This run uses the IHP SG13G2 PDK with a modified .lib file. The gates' delay, capacitance and power values were changed, so the results differ from those of the original IHP SG13G2. The other PDK files (.lef, .gds, wire RC) are unchanged.

`src/rtl/fetch_queue.sv`:
```
// Instruction prefetch queue for the 6502 core: streams program bytes into a small
// byte FIFO and hands one complete instruction per handshake to the decoder.
module fetch_queue #(
  parameter int DEPTH = 4
) (
  input  logic        i_clk,
  input  logic        i_rst_n,
  input  logic        i_redirect,
  input  logic [15:0] i_target,
  input  logic        i_bus_free,
  output logic        o_rd,
  output logic [15:0] o_addr,
  input  logic [7:0]  i_data,
  output logic        o_valid,
  input  logic        i_ready,
  output logic [7:0]  o_opcode,
  output logic [15:0] o_operand,
  output logic [1:0]  o_len,
  output logic [15:0] o_pc
);

  localparam int CW = $clog2(DEPTH + 1);
  localparam int FW = 8 * DEPTH;

  logic [FW-1:0] fifo;
  logic [FW-1:0] fifo_next;
  logic [CW-1:0] count;
  logic [CW-1:0] count_kept;
  logic [CW-1:0] count_next;
  logic          inflight;
  logic          started;
  logic [15:0]   fetch_ptr;
  logic [15:0]   head_pc;
  logic [7:0]    head_op;
  logic [1:0]    head_len;
  logic          pop;

  // Opcode aaa_bbb_cc: special cases first, then the column-based rules.
  function automatic logic [1:0] insn_len(input logic [7:0] op);
    if (op == 8'h20)
      return 2'd3;
    else if (op == 8'h40 || op == 8'h60)
      return 2'd1;
    else if (op == 8'h00)
      return 2'd2;
    else if (op[3:2] == 2'b10 && !op[0])
      return 2'd1;
    else if (op[4:2] == 3'b011 || op[4:2] == 3'b111 || (op[4:2] == 3'b110 && op[0]))
      return 2'd3;
    else
      return 2'd2;
  endfunction

  assign head_op  = fifo[7:0];
  assign head_len = insn_len(head_op);
  assign o_valid  = count >= CW'(head_len);
  assign pop      = o_valid & i_ready;
  assign o_addr   = fetch_ptr;
  assign o_pc     = head_pc;

  // Capacity counts the byte still on its way back so a push always has room.
  assign o_rd = started & i_bus_free & ~i_redirect &
                (({1'b0, count} + (CW+1)'(inflight)) < (CW+1)'(DEPTH));

  always_comb begin
    fifo_next  = fifo >> {(pop ? head_len : 2'd0), 3'b000};
    count_kept = count - (pop ? CW'(head_len) : '0);
    for (int i = 0; i < DEPTH; i++) begin
      if (inflight && i == int'(count_kept))
        fifo_next[8*i +: 8] = i_data;
    end
    count_next = count_kept + CW'(inflight);
  end

  always_comb begin
    o_opcode  = '0;
    o_operand = '0;
    o_len     = '0;
    if (o_valid) begin
      o_opcode = head_op;
      o_len    = head_len;
      if (head_len == 2'd3)
        o_operand = fifo[23:8];
      else if (head_len == 2'd2)
        o_operand = {8'h00, fifo[15:8]};
    end
  end

  // A redirect overrides every queue update, which also drops any returning byte.
  always_ff @(posedge i_clk or negedge i_rst_n) begin
    if (!i_rst_n) begin
      fifo      <= '0;
      count     <= '0;
      inflight  <= 1'b0;
      started   <= 1'b0;
      fetch_ptr <= '0;
      head_pc   <= '0;
    end else if (i_redirect) begin
      count     <= '0;
      inflight  <= 1'b0;
      started   <= 1'b1;
      fetch_ptr <= i_target;
      head_pc   <= i_target;
    end else begin
      fifo     <= fifo_next;
      count    <= count_next;
      inflight <= o_rd;
      if (o_rd)
        fetch_ptr <= fetch_ptr + 16'd1;
      if (pop)
        head_pc <= head_pc + 16'(head_len);
    end
  end

endmodule

```
`config.mk`:
```
export PLATFORM = ihp-sg13g2
export DESIGN_NAME = fetch_queue
export DESIGN_NICKNAME = d
export VERILOG_FILES = /design/src/rtl/fetch_queue.sv
export SDC_FILE = /design/constraint.sdc
export NUM_CORES = 1
export LEC_CHECK = 0
export BUFFER_PORTS_ARGS = -buffer_cell sg13g2_buf_2
export CORE_UTILIZATION = 57
export CTS_CLUSTER_SIZE = 5
export DETAILED_ROUTE_END_ITERATION = 12
export LIB_FILES = /design/modified/sg13g2_stdcell_typ_1p20V_25C.lib
export PLACE_DENSITY = 0.82
export SETUP_SLACK_MARGIN = 0.4
export SYNTH_ARGS = -nofsm -noshare
export SYNTH_HDL_FRONTEND = slang
export SYNTH_SLANG_ARGS = --single-unit
```
`constraint.sdc`:
```
create_clock -name i_clk -period 2.2 [get_ports i_clk]
set_input_delay 0.44 -clock i_clk [delete_from_list [all_inputs] [get_ports i_clk]]
set_output_delay 0.44 -clock i_clk [all_outputs]
set_load 0.005 [all_outputs]
```
`ihp-sg13g2_excerpts/config.mk`:
```
# Excerpt of ihp-sg13g2/config.mk
# A value set with ?= is a default, which the design's own settings replace.
export DONT_USE_CELLS += \
sg13g2_lgcp_1 \
sg13g2_sighold \
sg13g2_slgcp_1 \
sg13g2_dfrbp_2
export CORE_MARGIN ?= 17.5
export PLACE_DENSITY ?= 0.65
export MIN_ROUTING_LAYER    ?= Metal2
export MAX_ROUTING_LAYER    ?= Metal5
```
`ihp-sg13g2_excerpts/tech.lef`:
```
# Excerpt of ihp-sg13g2/lef/sg13g2_tech.lef
LAYER Metal2
  TYPE ROUTING ;
  DIRECTION VERTICAL ;
  PITCH 0.48 ;
  WIDTH 0.20 ;
END Metal2
LAYER Metal3
  TYPE ROUTING ;
  DIRECTION HORIZONTAL ;
  PITCH 0.42 ;
  WIDTH 0.20 ;
END Metal3
LAYER Metal4
  TYPE ROUTING ;
  DIRECTION VERTICAL ;
  PITCH 0.48 ;
  WIDTH 0.20 ;
END Metal4
LAYER Metal5
  TYPE ROUTING ;
  DIRECTION HORIZONTAL ;
  PITCH 0.42 ;
  WIDTH 0.20 ;
END Metal5
# Excerpt of ihp-sg13g2/lef/sg13g2_stdcell.lef
SITE CoreSite
  CLASS CORE ;
  SIZE 0.48 BY 3.78 ;
END CoreSite
```
`ihp-sg13g2_excerpts/setRC.tcl`:
```
# Excerpt of ihp-sg13g2/setRC.tcl
# kohm/um and pF/um, for estimates until the routed wires are extracted.
set_layer_rc -layer Metal2 -resistance 2.53519E-03 -capacitance 1.69121E-04
set_layer_rc -layer Metal3 -resistance 1.54329E-03 -capacitance 1.82832E-04
set_layer_rc -layer Metal4 -resistance 6.31424E-04 -capacitance 1.66454E-04
set_layer_rc -layer Metal5 -resistance 6.84051E-04 -capacitance 8.57431E-05
set_wire_rc -signal -resistance 2.07259E-03 -capacitance 1.73072E-04
set_wire_rc -clock -resistance 2.48603E-03 -capacitance 1.44812E-04
```
`ihp-sg13g2_excerpts/modified/cells.lib`:
```
/* modified .lib (not the original values) */
/* An excerpt, not the whole library; the values are the modified ones that the flow read. Cells:
   for some kinds of gate, the type with the most instances after synthesis (run 1). Some cells of
   the worst setup path after synthesis (run 1) are included. Delay tables are given for some arcs
   of that path, cut to the rows and columns near its slews and loads. Where several tables fit an
   arc's edges, the slowest sets its delay; tables that set no delay on this path are left out. The
   other tables are samples, cut to their first index points. Everything else is left out. */
/* /design/modified/sg13g2_stdcell_typ_1p20V_25C.lib (modified) */
library (sg13g2_stdcell_typ_1p20V_25C) {
  delay_model : table_lookup;
  capacitive_load_unit (1,pf);
  leakage_power_unit : "1pW";
  time_unit : "1ns";
  voltage_unit : "1V";
  nom_voltage : 1.2;
  power_lut_template (POWER_7x7ds1) {
    variable_1 : input_transition_time;
    variable_2 : total_output_net_capacitance;
  }
  lu_table_template (TIMING_DELAY_7x7ds1) {
    variable_1 : input_net_transition;
    variable_2 : total_output_net_capacitance;
  }
  power_lut_template (passive_POWER_7x1ds1) {
    variable_1 : input_transition_time;
  }
  cell (sg13g2_a21o_2) {
    area : 14.5152;
    pin (X) {
      direction : "output";
      function : "((A1*A2)+B1)";
      max_capacitance : 0.6;
      timing () {
        related_pin : "A2";
        timing_sense : positive_unate;
        timing_type : combinational;
        when : "!B1";
        cell_rise (TIMING_DELAY_7x7ds1) {
          index_1 ("0.0966, 0.174");
          index_2 ("0.001, 0.0468");
          values ( \
            "0.144021, 0.234431", \
            "0.173678, 0.265713" \
          );
        }
      }
    }
    pin (A1) {
      direction : "input";
      capacitance : 0.00243493;
    }
    pin (A2) {
      direction : "input";
      capacitance : 0.0024296;
    }
    pin (B1) {
      direction : "input";
      capacitance : 0.00230877;
    }
  }
  cell (sg13g2_a22oi_1) {
    area : 10.8486;
    cell_leakage_power : 95.8169;
    pin (Y) {
      direction : "output";
      function : "!((A1*A2)+(B1*B2))";
      max_capacitance : 0.3;
    }
    pin (A1) {
      direction : "input";
      capacitance : 0.00260703;
    }
    pin (A2) {
      direction : "input";
      capacitance : 0.00260038;
    }
    pin (B1) {
      direction : "input";
      capacitance : 0.00255181;
    }
    pin (B2) {
      direction : "input";
      capacitance : 0.00253293;
    }
  }
  cell (sg13g2_and2_1) {
    area : 9.072;
    cell_leakage_power : 75.6855;
    pin (X) {
      direction : "output";
      function : "(A*B)";
      max_capacitance : 0.3;
      timing () {
        related_pin : "B";
        timing_sense : positive_unate;
        timing_type : combinational;
        cell_rise (TIMING_DELAY_7x7ds1) {
          index_1 ("0.0186, 0.0966, 0.174, 0.3294");
          index_2 ("0.001, 0.0234");
          values ( \
            "0.0708644, 0.139707", \
            "0.101782, 0.171414", \
            "0.12286, 0.19369", \
            "0.153264, 0.226618" \
          );
        }
      }
    }
    pin (A) {
      direction : "input";
      capacitance : 0.0021866;
    }
    pin (B) {
      direction : "input";
      capacitance : 0.00218106;
    }
  }
  cell (sg13g2_buf_1) {
    area : 7.2576;
    cell_leakage_power : 99.2853;
    pin (X) {
      direction : "output";
      function : "A";
      max_capacitance : 0.3;
    }
    pin (A) {
      direction : "input";
      capacitance : 0.00199178;
    }
  }
  cell (sg13g2_buf_8) {
    area : 23.5872;
    pin (X) {
      direction : "output";
      function : "A";
      max_capacitance : 2.4;
      timing () {
        related_pin : "A";
        timing_sense : positive_unate;
        timing_type : combinational;
        cell_fall (TIMING_DELAY_7x7ds1) {
          index_1 ("0.0186, 0.0966");
          index_2 ("0.001, 0.1872");
          values ( \
            "0.0498022, 0.101581", \
            "0.0791564, 0.131891" \
          );
        }
      }
    }
    pin (A) {
      direction : "input";
      capacitance : 0.00753789;
    }
  }
  cell (sg13g2_dfrbpq_1) {
    area : 48.9888;
    cell_leakage_power : 520.726;
    pin (Q) {
      direction : "output";
      function : "IQ";
      max_capacitance : 0.3;
      timing () {
        related_pin : "CLK";
        timing_sense : non_unate;
        timing_type : rising_edge;
        cell_fall (TIMING_DELAY_7x7ds1) {
          index_1 ("0.0186, 0.0966");
          index_2 ("0.001, 0.0234");
          values ( \
            "0.168171, 0.227939", \
            "0.209164, 0.26907" \
          );
        }
      }
    }
    pin (CLK) {
      direction : "input";
      capacitance : 0.00276968;
      internal_power () {
        rise_power (passive_POWER_7x1ds1) {
          index_1 ("0.0186, 0.0966");
          values ( \
            "0.0156865, 0.0151379" \
          );
        }
      }
    }
    pin (D) {
      direction : "input";
      capacitance : 0.00141962;
    }
    pin (RESET_B) {
      direction : "input";
      capacitance : 0.00508666;
    }
    ff (IQ,IQN) {
      clear : "RESET_B'";
      clocked_on : "CLK";
      next_state : "D";
    }
  }
  cell (sg13g2_inv_1) {
    area : 5.4432;
    cell_leakage_power : 39.062;
    pin (Y) {
      direction : "output";
      function : "!(A)";
      max_capacitance : 0.3;
    }
    pin (A) {
      direction : "input";
      capacitance : 0.00226529;
    }
  }
  cell (sg13g2_inv_8) {
    area : 18.144;
    pin (Y) {
      direction : "output";
      function : "!(A)";
      max_capacitance : 2.4;
      timing () {
        related_pin : "A";
        timing_sense : negative_unate;
        timing_type : combinational;
        cell_rise (TIMING_DELAY_7x7ds1) {
          index_1 ("0.0186, 0.0966");
          index_2 ("0.001, 0.1872, 0.312");
          values ( \
            "0.0122488, 0.0634709, 0.09606", \
            "0.0225372, 0.0952612, 0.129169" \
          );
        }
      }
    }
    pin (A) {
      direction : "input";
      capacitance : 0.0177361;
    }
  }
  cell (sg13g2_mux2_1) {
    area : 18.144;
    cell_leakage_power : 248.802;
    pin (X) {
      direction : "output";
      function : "(!S*A0)+(S*A1)";
      max_capacitance : 0.3;
      timing () {
        related_pin : "A0";
        timing_sense : positive_unate;
        timing_type : combinational;
        cell_rise (TIMING_DELAY_7x7ds1) {
          index_1 ("0.0186, 0.0966, 0.174");
          index_2 ("0.001, 0.0234");
          values ( \
            "0.105757, 0.200291", \
            "0.153296, 0.248276", \
            "0.185647, 0.281822" \
          );
        }
      }
    }
    pin (A0) {
      direction : "input";
      capacitance : 0.00236347;
    }
    pin (A1) {
      direction : "input";
      capacitance : 0.00245192;
    }
    pin (S) {
      direction : "input";
      capacitance : 0.00429276;
    }
  }
  cell (sg13g2_nand2_1) {
    area : 7.2576;
    cell_leakage_power : 69.8712;
    pin (Y) {
      direction : "output";
      function : "!(A*B)";
      max_capacitance : 0.3;
      timing () {
        related_pin : "A";
        timing_sense : negative_unate;
        timing_type : combinational;
        cell_rise (TIMING_DELAY_7x7ds1) {
          index_1 ("0.0186, 0.0966, 0.174");
          index_2 ("0.001, 0.0234");
          values ( \
            "0.0240811, 0.0920719", \
            "0.0463279, 0.137284", \
            "0.0574301, 0.173106" \
          );
        }
      }
      internal_power () {
        related_pin : "B";
        rise_power (POWER_7x7ds1) {
          index_1 ("0.0186, 0.0966, 0.174");
          index_2 ("0.001, 0.0234");
          values ( \
            "0.00276214, 0.00297105", \
            "0.00254612, 0.00277829", \
            "0.00271086, 0.00269097" \
          );
        }
      }
    }
    pin (A) {
      direction : "input";
      capacitance : 0.00219331;
    }
    pin (B) {
      direction : "input";
      capacitance : 0.00226337;
    }
  }
  cell (sg13g2_nor2_1) {
    area : 7.2576;
    cell_leakage_power : 63.0219;
    pin (Y) {
      direction : "output";
      function : "!(A+B)";
      max_capacitance : 0.3;
    }
    pin (A) {
      direction : "input";
      capacitance : 0.0031319;
    }
    pin (B) {
      direction : "input";
      capacitance : 0.00300663;
    }
  }
  cell (sg13g2_nor3_2) {
    area : 16.3296;
    pin (Y) {
      direction : "output";
      function : "!(A+B+C)";
      max_capacitance : 0.6;
      timing () {
        related_pin : "A";
        timing_sense : negative_unate;
        timing_type : combinational;
        cell_rise (TIMING_DELAY_7x7ds1) {
          index_1 ("0.0186, 0.0966, 0.174");
          index_2 ("0.001, 0.0468");
          values ( \
            "0.0830863, 0.32667", \
            "0.11292, 0.359226", \
            "0.130632, 0.385094" \
          );
        }
      }
    }
    pin (A) {
      direction : "input";
      capacitance : 0.00593248;
    }
    pin (B) {
      direction : "input";
      capacitance : 0.00592435;
    }
    pin (C) {
      direction : "input";
      capacitance : 0.00573901;
    }
  }
  cell (sg13g2_o21ai_1) {
    area : 9.072;
    cell_leakage_power : 120.308;
    pin (Y) {
      direction : "output";
      function : "!((A1+A2)*B1)";
      max_capacitance : 0.3;
      timing () {
        related_pin : "A1";
        timing_sense : negative_unate;
        timing_type : combinational;
        cell_rise (TIMING_DELAY_7x7ds1) {
          index_1 ("0.0186, 0.0966");
          index_2 ("0.001, 0.0234");
          values ( \
            "0.0721888, 0.241517", \
            "0.102976, 0.276515" \
          );
        }
      }
      internal_power () {
        related_pin : "B1";
        rise_power (POWER_7x7ds1) {
          index_1 ("0.0186, 0.0966, 0.174");
          index_2 ("0.001, 0.0234");
          values ( \
            "0.0019678, 0.00256453", \
            "0.00178959, 0.00229028", \
            "0.00196188, 0.0021222" \
          );
        }
      }
    }
    pin (A1) {
      direction : "input";
      capacitance : 0.00269724;
    }
    pin (A2) {
      direction : "input";
      capacitance : 0.00267248;
    }
    pin (B1) {
      direction : "input";
      capacitance : 0.0025677;
    }
  }
  cell (sg13g2_or2_1) {
    area : 9.072;
    cell_leakage_power : 63.1923;
    pin (X) {
      direction : "output";
      function : "(A+B)";
      max_capacitance : 0.3;
    }
    pin (A) {
      direction : "input";
      capacitance : 0.00254281;
    }
    pin (B) {
      direction : "input";
      capacitance : 0.00236603;
    }
  }
  cell (sg13g2_or3_1) {
    area : 12.7008;
    pin (X) {
      direction : "output";
      function : "(A+B+C)";
      max_capacitance : 0.3;
      timing () {
        related_pin : "A";
        timing_sense : positive_unate;
        timing_type : combinational;
        cell_fall (TIMING_DELAY_7x7ds1) {
          index_1 ("0.0186, 0.0966, 0.174, 0.3294");
          index_2 ("0.001, 0.0234");
          values ( \
            "0.182162, 0.284835", \
            "0.219163, 0.322049", \
            "0.244993, 0.349499", \
            "0.283072, 0.391995" \
          );
        }
      }
    }
    pin (A) {
      direction : "input";
      capacitance : 0.00267206;
    }
    pin (B) {
      direction : "input";
      capacitance : 0.00260346;
    }
    pin (C) {
      direction : "input";
      capacitance : 0.00247517;
    }
  }
  cell (sg13g2_xor2_1) {
    area : 14.5152;
    cell_leakage_power : 147.854;
    pin (X) {
      direction : "output";
      function : "(A^B)";
      max_capacitance : 0.3;
      timing () {
        related_pin : "A";
        timing_sense : non_unate;
        timing_type : combinational;
        cell_rise (TIMING_DELAY_7x7ds1) {
          index_1 ("0.0186, 0.0966, 0.174");
          index_2 ("0.001, 0.0234, 0.039");
          values ( \
            "0.0434574, 0.141094, 0.207964", \
            "0.0646313, 0.165588, 0.232676", \
            "0.077589, 0.186206, 0.253856" \
          );
        }
      }
    }
    pin (A) {
      direction : "input";
      capacitance : 0.00528565;
    }
    pin (B) {
      direction : "input";
      capacitance : 0.00472476;
    }
  }
}
```
The following results are with the modified .lib, not the original.
==> After elaboration in Yosys (flattened, before gate mapping) <==
Index checks and enable logic that the tools add are counted.
{ "totals": {"wordCells": 67, "out_inout_bits": 60, "regBits": 69, "in_bits": 29} }
{ "classes": {"mux": 22, "reduce_logical": 14, "bitwise": 5, "order_cmp": 2, "shifts": 1, "eq_ne": 12, "addsub": 5} }
{ "ops": {"columns": ["cell", "n"], "rows": [
  ["$mux W16", 6],
  ["$mux W8", 6],
  ["$shr A32 B5 Y32", 1],
  ["$add A16 B1 Y16 const B", 1],
  ["$add A16 B2 Y16", 1],
  ["$eq A8 B7 Y1 const B", 2],
  ["$mux W2", 7],
  ["$eq A8 B6 Y1 const B", 1],
  ["$logic_not A8 Y1", 1],
  ["$eq A2 B2 Y1 const B", 3],
  ["$eq A3 B3 Y1 const A", 2],
  ["$eq A3 B3 Y1 const B", 2],
  ["$logic_and A1 B1 Y1", 6],
  ["$add A3 B1 Y4", 1],
  ["$and A1 B1 Y1", 4],
  ["$lt A4 B3 Y1 const B", 1],
  ["$reduce_bool A2 Y1", 2],
  ["$add A3 B1 Y3", 1],
  ["$eq A2 B3 Y1 const A", 1],
  ["$eq A3 B2 Y1 const B", 1],
  ["$ge A3 B2 Y1", 1],
  ["$logic_not A3 Y1", 1],
  ["$logic_or A1 B1 Y1", 3],
  ["$mux W3", 1],
  ["4 further kinds", 5]
]} }

==> Longest topological paths before layout <==
Gate-level depths: netlist (run 1).
{ "depth": {"word_depth": 15, "depth_mapped": 12, "ltp_nobuf": 8} }

==> Least setup slack after synthesis (run 1) <==
Ideal clock, no wire load.
{ "synth_timing": {"path_kind": "reg2out", "startpoint": "register fifo[4]", "endpoint": "output port o_operand[10]", "path_slack_ns": 0.296, "path_buffers": 2, "t_arrival_ns": 1.464, "required_ns": 1.760, "path_stages_with_launch": 11, "cell_sequence": "dfrbpq_1 > nor3_2 > a21o_2 > a221oi_1 > or3_1 > buf_8 > inv_8 > and2_1 > buf_8 > nor2b_2 > and2_1"} }
{ "synth_between": {"elab_cells_between_ends": 20, "classes_between": "order compare (1); eq/ne (7); mux (7); reduce/logical (5)"} }
{ "synth_lines": {"columns": ["item", "line_no", "rtl"], "rows": [
  ["from (decl)", "25", "logic [FW-1:0] fifo;"],
  ["from (signal assigned)", "105", "fifo <= fifo_next;"],
  ["$eq A3 B2 Y1 or $eq A3 B3 Y1 (tied branches)", "48", "else if (op[4:2] == 3'b011 || op[4:2] == 3'b111 || (op[4:2] == 3'b110 && op[0]))"],
  ["$logic_or A1 B1 Y1 or $logic_and A1 B1 Y1 (tied branches)", "48", null],
  ["$logic_or A1 B1 Y1", "48", null],
  ["$mux W1", "48", null],
  ["$mux W2", "46", "else if (op[3:2] == 2'b10 && !op[0])"],
  ["$mux W2", "44", "else if (op == 8'h00)"],
  ["$mux W2", "42", "else if (op == 8'h40 || op == 8'h60)"],
  ["$mux W2 *", "40", "if (op == 8'h20)"],
  ["$ge A3 B2 Y1 *", "56", "assign o_valid = count >= CW'(head_len);"],
  ["net o_valid", "14", "output logic o_valid,"],
  ["$mux W16 *", "79", "if (o_valid) begin"],
  ["to (decl)", "17", "output logic [15:0] o_operand,"]
]} }
The timed path passes the listed nets; every way through them passes the cells marked *.

==> Final worst setup path (run 1) <==
{ "layout_timing": {"startpoint": "register fifo[7]", "endpoint": "output port o_operand[2]"} }
{ "layout_between": {"elab_chain_len": 8, "elab_cells_between_ends": 14, "classes_between": "order compare (1); eq/ne (5); mux (6); reduce/logical (2)"} }
{ "layout_lines": {"columns": ["item", "line_no", "rtl"], "rows": [
  ["$logic_not A8 Y1 or $eq A8 B7 Y1 (tied branches)", "44, 42", null],
  ["$mux W2 or $logic_or A1 B1 Y1 (tied branches)", "44, 42", null],
  ["$mux W2", "42", null],
  ["$mux W2 *", "40", null],
  ["$eq A2 B2 Y1", "84", "else if (head_len == 2'd2)"],
  ["$mux W8", "84", null],
  ["$mux W16", "82", "if (head_len == 2'd3)"],
  ["$mux W16 *", "79", null]
]} }
Every way passes the cells marked *; elsewhere a longest branch is shown, timed or not.

==> The excerpt's cells in the synthesized netlist (run 1) <==
{ "synth_cells_by_type": {"columns": ["cell_type", "n", "area_um2"], "rows": [
  ["o21ai_1", 78, 707.6],
  ["dfrbpq_1", 69, 3380.2],
  ["nand2_1", 69, 500.8],
  ["buf_1", 35, 254.0],
  ["inv_1", 33, 179.6],
  ["a22oi_1", 31, 336.3],
  ["and2_1", 31, 281.2],
  ["nor2_1", 28, 203.2],
  ["xor2_1", 13, 188.7],
  ["mux2_1", 10, 181.4],
  ["or2_1", 3, 27.2],
  ["buf_8", 2, 47.2],
  ["inv_8", 1, 18.1],
  ["nor3_2", 1, 16.3],
  ["a21o_2", 1, 14.5],
  ["or3_1", 1, 12.7],
  ["types not in the excerpt (21)", 171, 1934.2],
  ["all cells", 577, 8283.4]
]} }

==> Cell delays on the worst setup path before layout (run 1) <==
Ideal clock, no wire load.
{ "synth_launch": {"path_kind": "reg2out", "launch_clk_at_ns": 0.0000} }
{ "synth_arcs": {"columns": ["cell_type", "arc", "edges", "in_slew_ns", "fanout", "load_cap_pF", "cell_delay_ns", "out_arrival_ns"], "rows": [
  ["dfrbpq_1", "CLK->Q", "rise->fall", 0.0000, 4, 0.0163, 0.1992, 0.1992],
  ["nor3_2", "A->Y", "fall->rise", 0.0636, 6, 0.0142, 0.1709, 0.3700],
  ["a21o_2", "A2->X", "rise->rise", 0.1520, 3, 0.0075, 0.1783, 0.5483],
  ["a221oi_1", "A2->Y", "rise->fall", 0.0421, 3, 0.0112, 0.1293, 0.6776],
  ["or3_1", "A->X", "fall->fall", 0.1420, 1, 0.0074, 0.2640, 0.9416],
  ["buf_8", "A->X", "fall->fall", 0.0659, 7, 0.0358, 0.0774, 1.0190],
  ["inv_8", "A->Y", "fall->rise", 0.0240, 9, 0.0228, 0.0191, 1.0381],
  ["and2_1", "B->X", "rise->rise", 0.0152, 1, 0.0077, 0.0900, 1.1281],
  ["buf_8", "A->X", "rise->rise", 0.0453, 10, 0.0256, 0.0620, 1.1902],
  ["nor2b_2", "B_N->Y", "rise->rise", 0.0217, 8, 0.0178, 0.1544, 1.3446],
  ["and2_1", "B->X", "rise->rise", 0.1144, 1, 0.0050, 0.1191, 1.4637]
]} }
{ "synth_capture": {"t_arrival_ns": 1.4637, "required_ns": 1.7600, "path_slack_ns": 0.2963} }

The following results are with the modified .lib, not the original.
==> flow_summary.rst, run 1 <==
.. list-table::
   :header-rows: 1

   * - Metric
     - Value
   * - Launching element type of the critical path
     - flip-flop
   * - Capture instance of the worst register-to-register path
     - fifo[27]$_DFFE_PN0N_
   * - Max-fanout violation count
     - 1
   * - Per-instance average area after synthesis
     - 14.36 sq um
   * - First-pass GRT wire length
     - 32440 um
   * - Commonest non-fill, non-tap cell in the layout
     - sg13g2_buf_2
   * - Detailed-routing iteration count for the pre-antenna-repair pass
     - 5
   * - Highest fanout seen on the critical path
     - 4
   * - Aggregate global-route resource usage
     - 11.66%
   * - Crit path from
     - fifo[7]$_DFFE_PN0P_
   * - Height of the die
     - 155.6 um
   * - Mapped Area
     - between 8000 and 9000 sq um
   * - Reg-to-reg setup timing slack
     - 120 ps
   * - Commonest register cell after synthesis
     - sg13g2_dfrbpq_1
   * - Post-DP HPWL
     - 15340 um
   * - Total clock sinks
     - about 70
   * - Fin crit period
     - 2214 ps
   * - Clock Skews
     - 3.544 ps
   * - Depth of the CTS H-tree
     - 4
   * - Depth of the most critical reg-to-reg path
     - 22
   * - Weighted congestion reported at the end of routability-driven placement
     - roughly 0.54
   * - Syn. warnings
     - 1
   * - Setup tns final
     - -73.94 ps
   * - Run status
     - finished, violations left
   * - Count of vias placed by the detailed router
     - 5228
   * - Fraction of the mapped netlist area in simple logic gates
     - 26.57%
   * - Internal power component
     - 0.004572 W
   * - Peak supply drop
     - 0.01529 V
   * - Fraction of synthesized area in multiplexers
     - between 2 and 2.5%
   * - Power density over the cells
     - 583.7 nW/um^2
   * - DRC
     - 0
   * - Violations in the final reports
     - fanout limit, setup timing
   * - Share of Yosys cell area claimed by the top area cell type
     - between 40% and 50%
   * - Number of core rows
     - 31
   * - Main combinational cell family by area after synthesis
     - simple AND/OR/NAND/NOR gates
   * - FF+latch count, synth
     - 69
   * - Pin count of the biggest net entering global routing
     - 17
   * - Cell taking the most area after synthesis
     - sg13g2_dfrbpq_1
   * - Max-Cap Viols
     - 0
   * - Largest cells by area after synthesis
     - sg13g2_dfrbpq_1, sg13g2_o21ai_1, sg13g2_nand2_1
   * - Total Power
     - 0.006109 W
   * - Wirelength, routed
     - ~22000 um
   * - Root Buffer
     - sg13g2_buf_4
   * - Category of the critical setup timing path
     - flip-flop to output port
   * - Clock network fraction of design power
     - 17.1%
   * - Clock tree from TritonCTS
     - done
   * - Average wire per standard cell
     - 28.67 um
   * - Vias per inst
     - approximately 6.9
   * - Filler cell count in the final layout
     - 577
   * - Nets in the synthesized netlist
     - 606
   * - Layout overhead on the synthesized area
     - 26.33%
   * - Violation count after the first detailed-routing iteration
     - 418
   * - Final number of hold-violating endpoints
     - 0
   * - Clock input transition at the sequential cells of the worst setup and hold paths
     - approximately 20 ps
   * - Fraction of the yosys area taken by sequential cells
     - roughly two fifths
   * - Tcrit/Tclk final
     - 100.7%
   * - Static power due to leakage
     - about 260 nW
   * - Count of final setup violators
     - 9
   * - Synth cell types
     - 37
   * - Reg-to-reg critical path startpoint
     - fifo[7]$_DFFE_PN0P_
   * - Floorplan Core Area
     - 14060 sq um
   * - Later-pin clock latency in the skew report
     - around 250 ps
   * - Critical path endpoint
     - o_operand[2]
   * - Starting density of the core
     - between 50% and 60%
   * - Sequential share of power
     - around half
   * - Sw Pwr
     - 0.001536 W
   * - Kind of end point of the critical path
     - output port
   * - Logic gate share of total power
     - a little under a third
   * - Number of max-slew violations in the final report
     - 0
   * - Num CTS Buffers
     - 17
   * - Inserted tap cell count
     - 0
   * - Residual antenna-violating net count after detailed routing
     - 0
   * - Most frequent cells in the layout
     - sg13g2_buf_2, sg13g2_o21ai_1, sg13g2_buf_1
   * - Post-layout nets
     - 776
   * - FMAX
     - 451.6 MHz
   * - Number of global-route vias before repair
     - ~5000
   * - Final global-route overflow total
     - 0
   * - Count of buffers from port buffering
     - 88
   * - Critical path data required time
     - 1760 ps
   * - Unrepaired setup endpoints after global routing
     - yes
   * - Die Width
     - ~160 um
   * - Setup slack of the critical path after layout
     - -14.36 ps
   * - Share of final-layout standard cells stronger than drive strength 1
     - 27.38%
   * - Diode count
     - 0
   * - Initial antenna violation count
     - 0
   * - Data arrival time of the critical path
     - 1770 ps
   * - Number of instances in the synthesized netlist
     - 577
   * - Path type of the worst min-delay path
     - flip-flop to flip-flop
   * - Worst slew margin relative to its limit
     - about four fifths
   * - IO Pins
     - 89
   * - Maximum buffer depth of the clock tree
     - 2
   * - Post-Place Worst Slack
     - 10.35 ps
   * - Fraction of the mapped netlist area in compound gates
     - between 10% and 20%
   * - Switching part of the total
     - 25.15%
   * - Slew at the pin closest to its max-slew limit
     - 458.3 ps
   * - Synthesized-area fraction occupied by xor and xnor cells
     - 3.505%
   * - Area of the die
     - 24200 sq um
## critical path: stages, from the launching register on
cell             delay, ps
sg13g2_dfrbpq_2        210
sg13g2_nor3_2          150
sg13g2_buf_1            80
sg13g2_buf_2            60
sg13g2_nand3_1         120
sg13g2_a221oi_1        230
sg13g2_or3_2           250
sg13g2_inv_8            20
sg13g2_and2_2           80
sg13g2_buf_4            60
sg13g2_buf_8            60
sg13g2_buf_8            50
sg13g2_and2_1           80
sg13g2_buf_2            60
## Yosys cell counts (2+ instances only)
cell type / n
sg13g2_buf_4: 3
sg13g2_a21o_1: 6
sg13g2_nor4_2: 5
sg13g2_or4_1: 2
sg13g2_inv_1: 33
sg13g2_a21oi_1: 28
sg13g2_nand4_1: 14
sg13g2_or2_1: 3
sg13g2_nand3b_1: 2
sg13g2_and2_1: 31
sg13g2_nor2b_1: 4
sg13g2_nor2_2: 2
sg13g2_buf_2: 9
sg13g2_nand2_1: 69
sg13g2_nand2b_1: 9
sg13g2_xor2_1: 13
sg13g2_nand3_1: 22
sg13g2_a22oi_1: 31
sg13g2_a221oi_1: 14
sg13g2_nor3_1: 9
sg13g2_and3_1: 20
sg13g2_dfrbpq_1: 69
sg13g2_xnor2_1: 7
sg13g2_buf_1: 35
sg13g2_nor2_1: 28
sg13g2_nor4_1: 8
sg13g2_buf_8: 2
sg13g2_mux2_1: 10
sg13g2_o21ai_1: 78
sg13g2_and4_1: 4
## per-layer routing
| metal | global-route usage (%) | part of all wire [%] | up-vias | wire [um] |
|---|---|---|---|---|
| Metal5 | 0 | 0.34 | - | 74 |
| Metal4 | 0.7947 | 9.7 | 16 | 2110 |
| Metal3 | 17.83 | 42 | 376 | 9169 |
| Metal2 | 29.44 | 48 | 2400 | 10320 |
| Metal1 | - | - | 2436 | - |
## flip-flops by register name (all words and copies together) (netlist names)
signal	cells
fifo	32
inflight	1
o_addr	16
o_pc	16
started	1
count	3
## per-stage QoR
stage	hold WS, ps	std cells	area [sq um]	util [%]
final	331.3	756	10470	74.43
after global routing	336.1	756	10470	74.43
after CTS	319.6	733	9997	71.10
after detailed placement	311.5	667	9030	64.22
after global placement	303.1	667	9030	64.22
after floorplan	287.3	577	8288	-
## worst min-delay path by stage
stage,startpoint,to,slack (ps),cells after the start
6_report,fifo[13]$_DFFE_PN0P_,fifo[13]$_DFFE_PN0P_,330,2
5_1_grt,i_target[12],o_pc[12]$_DFFE_PN0P_,340,3
4_1_cts,fifo[8]$_DFFE_PN0P_,fifo[8]$_DFFE_PN0P_,320,2
3_5_place_dp,fifo[8]$_DFFE_PN0P_,fifo[8]$_DFFE_PN0P_,310,2
3_3_place_gp,fifo[10]$_DFFE_PN0P_,fifo[10]$_DFFE_PN0P_,300,2
2_1_floorplan,fifo[10]$_DFFE_PN0P_,fifo[10]$_DFFE_PN0P_,290,2
## power groups by stage
stage | Clock, W | Combinational [W] | Sequential, W
global route | 0.00110 | 0.00202 | 0.00320
floorplan | 0 | 0.000935 | 0.00309
detailed placement | 0 | 0.00127 | 0.00316
CTS | 0.00105 | 0.00155 | 0.00315
global placement | 0 | 0.00123 | 0.00314
finish | 0.00105 | 0.00189 | 0.00317
## cells by family after synthesis
family / after synthesis
and+or+nand+nor: 236
AOI/OAI and AO/OA: 159
DFF: 69
muxes: 10
xor gates and xnor gates: 20
buffers and inverters: 83
## timing repair
| item | 4_1_cts | 5_1_grt |
|---|---|---|
| hold buffers | 0 | 0 |
| gates resized for setup | 24 | 54 |
| setup buffers | 38 | 23 |
| pin swaps | 14 | 36 |
| hold endpoints to repair | 0 | 0 |
| setup endpoints to repair | 64 | 77 |
## area by class of cell
type | instances | area, sq um | share of cell area [%]
clock buffers | 28 | 551.6 | 5.270
repair buffers | 200 | 1874 | 17.91
multi-input cells | 425 | 4454 | 42.56
flip-flops and latches | 69 | 3387 | 32.37
inverters | 34 | 197.8 | 1.890
Note: power is estimated with default switching activity, not from simulation.
==> run 2: changes to the inputs <==
CTS_BUF_LIST = sg13g2_buf_8 sg13g2_buf_16   (was not set)
The following results are with the modified .lib, not the original.
==> flow_summary.rst, run 2 (same netlist as run 1, synthesis figures left out) <==
.. list-table::
   :header-rows: 1

   * - Metric
     - Value
   * - Area of the die
     - 24200 sq um (unchanged)
   * - Number of global-route vias before repair
     - 4978 (+1.2%)
   * - Starting density of the core
     - 58.92% (unchanged)
   * - Weighted congestion reported at the end of routability-driven placement
     - 0.5447 (unchanged)
   * - Reg-to-reg critical path startpoint
     - fifo[4]$_DFFE_PN0P_
   * - Floorplan Core Area
     - 14060 sq um (unchanged)
   * - Data arrival time of the critical path
     - 1770 ps (about the same)
   * - Number of flip-flops in the largest register
     - 32 (unchanged)
   * - Highest fanout seen on the critical path
     - 5 (+1)
   * - Critical path cell sequence
     - nor3_2 -> a21o_2 -> a21oi_2 -> or3_2 -> inv_8 -> and2_2 -> nor2b_2 -> buf_2 -> and2_1 -> buf_2
   * - First-pass GRT wire length
     - 33350 um (+2.8%)
   * - Critical path endpoint
     - o_operand[9]
   * - Count of buffers from port buffering
     - 88 (unchanged)
   * - Tcrit/Tclk final
     - 100.2% (-0.42 points)
   * - Violation count after the first detailed-routing iteration
     - 568 (+36%)
   * - Top routing layer in use
     - Metal5
   * - Power density over the cells
     - 610.3 nW/um^2 (+4.6%)
   * - Pin count of the biggest net entering global routing
     - 17 (unchanged)
   * - Depth of the most critical reg-to-reg path
     - 22 (unchanged)
   * - Reg-to-reg setup timing slack
     - 90 ps (-30 ps)
   * - Count of vias placed by the detailed router
     - 5395 (+3.2%)
   * - FMAX
     - 453.5 MHz (+0.42%)
   * - Later-pin clock latency in the skew report
     - 210 ps (-40 ps)
   * - Final global-route overflow total
     - 0 (unchanged)
   * - Maximum buffer depth of the clock tree
     - 2 (unchanged)
   * - Path type of the worst min-delay path
     - flip-flop to flip-flop
   * - DRC
     - 0 (unchanged)
   * - Clock Skews
     - 7.704 ps (+4.160 ps)
   * - Category of the critical setup timing path
     - flip-flop to output port
   * - Post-layout nets
     - 777 (+0.13%)
   * - Tightest hold margin
     - 327.3 ps (-3.974 ps)
   * - Num CTS Buffers
     - 17 (unchanged)
   * - Slew at the pin closest to its max-slew limit
     - 387.1 ps (-71.15 ps)
   * - Most frequent cells in the layout
     - sg13g2_buf_2, sg13g2_buf_1, sg13g2_o21ai_1
   * - Initial antenna violation count
     - 0 (unchanged)
   * - Fin crit period
     - 2205 ps (-9.201 ps)
   * - Die Width
     - 155.6 um (unchanged)
   * - Diode count
     - 0 (unchanged)
   * - IO Pins
     - 89 (unchanged)
   * - Max stage delay cell, worst path
     - sg13g2_or3_2
   * - Peak supply drop
     - 0.009742 V (-36%)
   * - Worst slew margin relative to its limit
     - 84.56% (+2.8 points)
   * - Count of final setup violators
     - 3 (-6)
   * - Inserted tap cell count
     - 0 (unchanged)
   * - Crit path from
     - fifo[4]$_DFFE_PN0P_
   * - Height of the die
     - 155.6 um (unchanged)
   * - Hold-fix buffers at CTS
     - 0 (unchanged)
   * - Run status
     - finished, violations left
   * - Commonest non-fill, non-tap cell in the layout
     - sg13g2_buf_2
   * - Post-Place Cell Area
     - 9030 sq um (unchanged)
   * - Clock tree from TritonCTS
     - done
   * - Post-DP HPWL
     - 15340 um (unchanged)
   * - Launching element type of the critical path
     - flip-flop
   * - Aggregate global-route resource usage
     - 12.07% (+0.40 points)
   * - Unrepaired setup endpoints after global routing
     - yes
   * - Violations in the final reports
     - fanout limit, setup timing
   * - Filler cell count in the final layout
     - 513 (-11%)
   * - Share of final-layout standard cells stronger than drive strength 1
     - 25.36% (-2.0 points)
   * - Register with the most flip-flops
     - fifo
   * - Static power due to leakage
     - 260.0 nW (+0.62%)
   * - Setup tns final
     - -7.767 ps (+66.18 ps)
   * - Critical path data required time
     - 1760 ps (about the same)
   * - Number of core rows
     - 31 (unchanged)
   * - Delay of the slowest critical-path stage
     - 340 ps (+90 ps)
   * - Most used cell along the critical path
     - sg13g2_buf_2
   * - DRT Metal2 WL
     - 11010 um (+6.7%)
   * - Number of max-slew violations in the final report
     - 0 (unchanged)
   * - Wirelength, routed
     - 23310 um (+7.5%)
   * - Final number of hold-violating endpoints
     - 0 (unchanged)
   * - Total clock sinks
     - 69 (unchanged)
   * - Non-Filler Cell Area, Final
     - 10760 sq um (+2.8%)
   * - Root Buffer
     - sg13g2_buf_8
   * - Clock input transition at the sequential cells of the worst setup and hold paths
     - 20 ps (about the same)
   * - Depth of the CTS H-tree
     - 4 (unchanged)
   * - Max-fanout violation count
     - 1 (unchanged)
   * - Average wire per standard cell
     - 30.79 um (+7.4%)
   * - Residual antenna-violating net count after detailed routing
     - 0 (unchanged)
   * - Metal4 wire length
     - 2770 um (+31%)
   * - Setup slack of the critical path after layout
     - -5.156 ps (+9.201 ps)
   * - Metal3 WL post-DR
     - 9506 um (+3.7%)
   * - Max-Cap Viols
     - 0 (unchanged)
   * - Kind of end point of the critical path
     - output port
   * - Detailed-routing iteration count for the pre-antenna-repair pass
     - 4 (-1)
   * - Layout overhead on the synthesized area
     - 29.92%
   * - Capture instance of the worst register-to-register path
     - fifo[7]$_DFFE_PN0P_
   * - Util after Layout
     - 76.54% (+2.1 points)
   * - Vias per inst
     - 7.127 (+3.1%)
[run 2: worst min-delay path by stage]
stage	start	end	cells past startpoint	slack, ps
6_report	fifo[8]$_DFFE_PN0P_	fifo[8]$_DFFE_PN0P_	2	330
5_1_grt	fifo[8]$_DFFE_PN0P_	fifo[8]$_DFFE_PN0P_	2	340
4_1_cts	fifo[8]$_DFFE_PN0P_	fifo[8]$_DFFE_PN0P_	2	320
3_5_place_dp	fifo[8]$_DFFE_PN0P_	fifo[8]$_DFFE_PN0P_	2	310
3_3_place_gp	fifo[10]$_DFFE_PN0P_	fifo[10]$_DFFE_PN0P_	2	300
2_1_floorplan	fifo[10]$_DFFE_PN0P_	fifo[10]$_DFFE_PN0P_	2	290
[run 2: final cells by class]
type	instances	area (sq um)	area share [%]
inverters	34	197.8	1.837
flip-flops and latches	69	3389	31.49
repair buffers	201	1914	17.78
clock buffers	17	749.3	6.962
clock inverters	11	59.88	0.5563
multi-input cells	425	4453	41.37
[run 2: what timing repair did]
| item | in CTS | in global routing |
|---|---|---|
| gates cloned | 0 | 0 |
| pin swaps | 17 | 40 |
| hold endpoints to repair | 0 | 0 |
| setup buffers | 38 | 24 |
| setup endpoints to repair | 64 | 79 |
| resized for setup | 22 | 54 |
[run 2: routing by layer]
| layer | vias up | GRT usage, % |
|---|---|---|
| Metal1 | 2442 | - |
| Metal3 | 456 | 18.21 |
| Metal4 | 4 | 0.5866 |
| Metal2 | 2493 | 31.01 |
| Metal5 | - | 0 |
[run 2: through the flow]
stage          cells  total power [W]  worst slack, ps
3_3_place_gp     667         0.004374            122.7
5_1_grt          757         0.006780           -77.53
6_report         757         0.006569           -5.156
2_1_floorplan    577         0.004021            346.6
4_1_cts          733         0.006139            110.1
3_5_place_dp     667         0.004426            10.35
[run 2: worst max-delay path: cells and delay by family (launching register included)]
family	cells	cell delay, ps
compound gates	2	320
buf+inv	3	190
simple gates	5	830
flops	1	210
[run 2: report_power, final]
| group | internal [W] | total, W | switching (W) |
|---|---|---|---|
| registers | 0.00297 | 0.00317 | 0.000202 |
| clock network | 0.00104 | 0.00147 | 0.000432 |
| logic | 0.000900 | 0.00192 | 0.00102 |
==> run 3: changes to the inputs <==
PLACE_DENSITY = not set   (was 0.82)
PLACE_DENSITY_LB_ADDON = 0.05   (was not set)
The following results are with the modified .lib, not the original.
==> flow_summary.rst, run 3 (same netlist as run 1, synthesis figures left out) <==
.. list-table::
   :header-rows: 1

   * - Metric
     - Value
   * - Floorplan Core Area
     - 14060 sq um (unchanged)
   * - Inserted tap cell count
     - 0 (unchanged)
   * - Util after Layout
     - 75.41% (-1.1 points)
   * - Violations in the final reports
     - fanout limit
   * - Total clock sinks
     - 69 (unchanged)
   * - Category of the critical setup timing path
     - flip-flop to output port
   * - Data arrival time of the critical path
     - 1710 ps (-60 ps)
   * - Delay of the slowest critical-path stage
     - 200 ps (-140 ps)
   * - Count of buffers from port buffering
     - 88 (unchanged)
   * - Number of flip-flops in the largest register
     - 32 (unchanged)
   * - Num CTS Buffers
     - 17 (unchanged)
   * - Vias per inst
     - 6.618 (-7.1%)
   * - Initial antenna violation count
     - 0 (unchanged)
   * - Register cell area after layout
     - 3389 sq um (unchanged)
   * - Number of max-slew violations in the final report
     - 0 (unchanged)
   * - IO Pins
     - 89 (unchanged)
   * - First-pass GRT wire length
     - 31070 um (-6.8%)
   * - Pin count of the biggest net entering global routing
     - 17 (unchanged)
   * - Clock input transition at the sequential cells of the worst setup and hold paths
     - 20 ps (about the same)
   * - Depth of the CTS H-tree
     - 4 (unchanged)
   * - Starting density of the core
     - 58.92% (unchanged)
   * - Slew at the pin closest to its max-slew limit
     - 396.6 ps (+9.478 ps)
   * - Diode count
     - 0 (unchanged)
   * - GRT Metal4 Usage
     - 0.9461% (+0.36 points)
   * - Root Buffer
     - sg13g2_buf_8
   * - Clock tree from TritonCTS
     - done
   * - Count of vias placed by the detailed router
     - 4950 (-8.2%)
   * - Clock Skews
     - 8.181 ps (+0.4767 ps)
   * - Max-fanout violation count
     - 1 (unchanged)
   * - Final global-route overflow total
     - 0 (unchanged)
   * - Static power due to leakage
     - 245.2 nW (-5.7%)
   * - Die Width
     - 155.6 um (unchanged)
   * - Power density over the cells
     - 605.6 nW/um^2 (-0.77%)
   * - Multi-input gate area
     - 4404 sq um (-1.1%)
   * - Later-pin clock latency in the skew report
     - 210 ps (about the same)
   * - Reg-to-reg critical path startpoint
     - fifo[7]$_DFFE_PN0P_
   * - Max stage delay cell, worst path
     - sg13g2_dfrbpq_2
   * - Most used cell along the critical path
     - sg13g2_buf_2
   * - Tightest hold margin
     - 314.8 ps (-12.50 ps)
   * - Area of the die
     - 24200 sq um (unchanged)
   * - Commonest non-fill, non-tap cell in the layout
     - sg13g2_buf_2
   * - Grt Metal3 use
     - 17.53% (-0.68 points)
   * - Setup tns final
     - 0 ps (+7.767 ps)
   * - Tcrit/Tclk final
     - 97.94% (-2.3 points)
   * - Share of final-layout standard cells stronger than drive strength 1
     - 24.47% (-0.90 points)
   * - Instance count after placement with tap cells included
     - 668 (+0.15%)
   * - Critical path data required time
     - 1760 ps (about the same)
   * - FMAX
     - 464.1 MHz (+2.3%)
   * - Highest fanout seen on the critical path
     - 8 (+3)
   * - Max-Cap Viols
     - 0 (unchanged)
   * - Count of final setup violators
     - 0 (-3)
   * - Height of the die
     - 155.6 um (unchanged)
   * - Unrepaired setup endpoints after global routing
     - yes
   * - Most frequent cells in the layout
     - sg13g2_buf_2, sg13g2_o21ai_1, sg13g2_buf_1
   * - Hold-fix buffers at CTS
     - 0 (unchanged)
   * - Fin crit period
     - 2155 ps (-50.45 ps)
   * - Residual antenna-violating net count after detailed routing
     - 0 (unchanged)
   * - Average wire per standard cell
     - 27.23 um (-12%)
   * - DRC
     - 0 (unchanged)
   * - Launching element type of the critical path
     - flip-flop
   * - Worst slew margin relative to its limit
     - 84.18% (-0.38 points)
   * - Metal2 routing resource usage after global routing
     - 27.34% (-3.7 points)
   * - Final cell count without fillers
     - 748 (-1.2%)
   * - Number of global-route vias before repair
     - 4757 (-4.4%)
   * - Run status
     - finished, violations left
   * - Path type of the worst min-delay path
     - flip-flop to flip-flop
   * - Register with the most flip-flops
     - fifo
   * - Post-DP HPWL
     - 15010 um (-2.2%)
   * - Violation count after the first detailed-routing iteration
     - 322 (-43%)
   * - Layout overhead on the synthesized area
     - 27.99%
   * - Worst Min Path Start
     - fifo[10]$_DFFE_PN0P_
   * - Kind of end point of the critical path
     - output port
   * - Total Power
     - 0.006422 W (-2.2%)
   * - Crit path from
     - fifo[7]$_DFFE_PN0P_
   * - Wirelength, routed
     - 20370 um (-13%)
   * - Final number of hold-violating endpoints
     - 0 (unchanged)
   * - Peak supply drop
     - 0.01097 V (+13%)
   * - Detailed-routing iteration count for the pre-antenna-repair pass
     - 5 (+1)
   * - Weighted congestion reported at the end of routability-driven placement
     - 0.5378 (-1.3%)
   * - Global routing's busiest layer
     - Metal2
   * - Critical path cell sequence
     - nor3_2 -> buf_1 -> a21o_2 -> a221oi_1 -> buf_2 -> or3_1 -> buf_8 -> inv_8 -> and2_2 -> nor2b_2 -> and2_1 -> buf_2
   * - Aggregate global-route resource usage
     - 11.15% (-0.92 points)
   * - Number of core rows
     - 31 (unchanged)
   * - Post-layout nets
     - 764 (-1.7%)
   * - Maximum buffer depth of the clock tree
     - 2 (unchanged)
   * - Filler cell count in the final layout
     - 643 (+25%)
## run 3: cell types whose count changed in the layout (fill, tap and decap cells not counted), moves of 4 or more
cell,before,now
sg13g2_inv_1,44,48
sg13g2_nor4_2,10,6
sg13g2_nor4_1,3,7
sg13g2_buf_1,81,71
sg13g2_buf_2,105,100
## run 3: stage by stage
step / instance area, sq um / setup WS (ps)
4_1_cts: 10170 / 110.2
2_1_floorplan: 8288 / 346.6
3_5_place_dp: 9038 / 4.926
5_1_grt: 10600 / -37.76
6_report: 10600 / 45.29
3_3_place_gp: 9038 / 94.94
## run 3: routing by layer
metal,vias to the layer above,wire (um)
Metal5,-,28
Metal4,15,1341
Metal3,278,8894
Metal2,2244,10110
Metal1,2413,-
## run 3: repair_timing
action                                  in CTS  in global routing
endpoints found under the setup margin      62                 76
gates resized for setup                     20                 47
pin swaps                                   15                 45
setup buffers                               26                 22
## run 3: cell type report
| cell class | count | share of cell area [%] |
|---|---|---|
| timing repair buffer | 188 | 16.80 |
| multi-input combinational | 425 | 41.53 |
| clock inverter | 15 | 0.7700 |
| clock buffer | 17 | 7.067 |
| inverter | 34 | 1.865 |
| sequential | 69 | 31.96 |
## run 3: final timing paths
path / cells past startpoint / slack (ps) / endpoint
worst max-delay path: 12 / 50 / o_operand[11]
worst min-delay path: 2 / 310 / fifo[10]$_DFFE_PN0P_
worst max register to register: 18 / 220 / o_pc[11]$_DFFE_PN0P_
worst min register to register: 2 / 310 / fifo[10]$_DFFE_PN0P_
max in group asynchronous: 3 / 1300 / fifo[0]$_DFFE_PN0P_
min in group asynchronous: 1 / 450 / o_addr[4]$_DFFE_PN0P_
## run 3: power by group
part	internal [W]	total [W]	switching [W]
registers	0.00297	0.00317	0.000196
logic	0.000875	0.00178	0.000902
clock network	0.00105	0.00148	0.000427
## run 3: worst max-delay path, delay by kind of cell (launching register included)
family | cells | cell delay [ps]
and+or+nand+nor | 5 | 750
buffers and inverters | 5 | 320
AOI/OAI and AO/OA | 2 | 240
DFF | 1 | 200
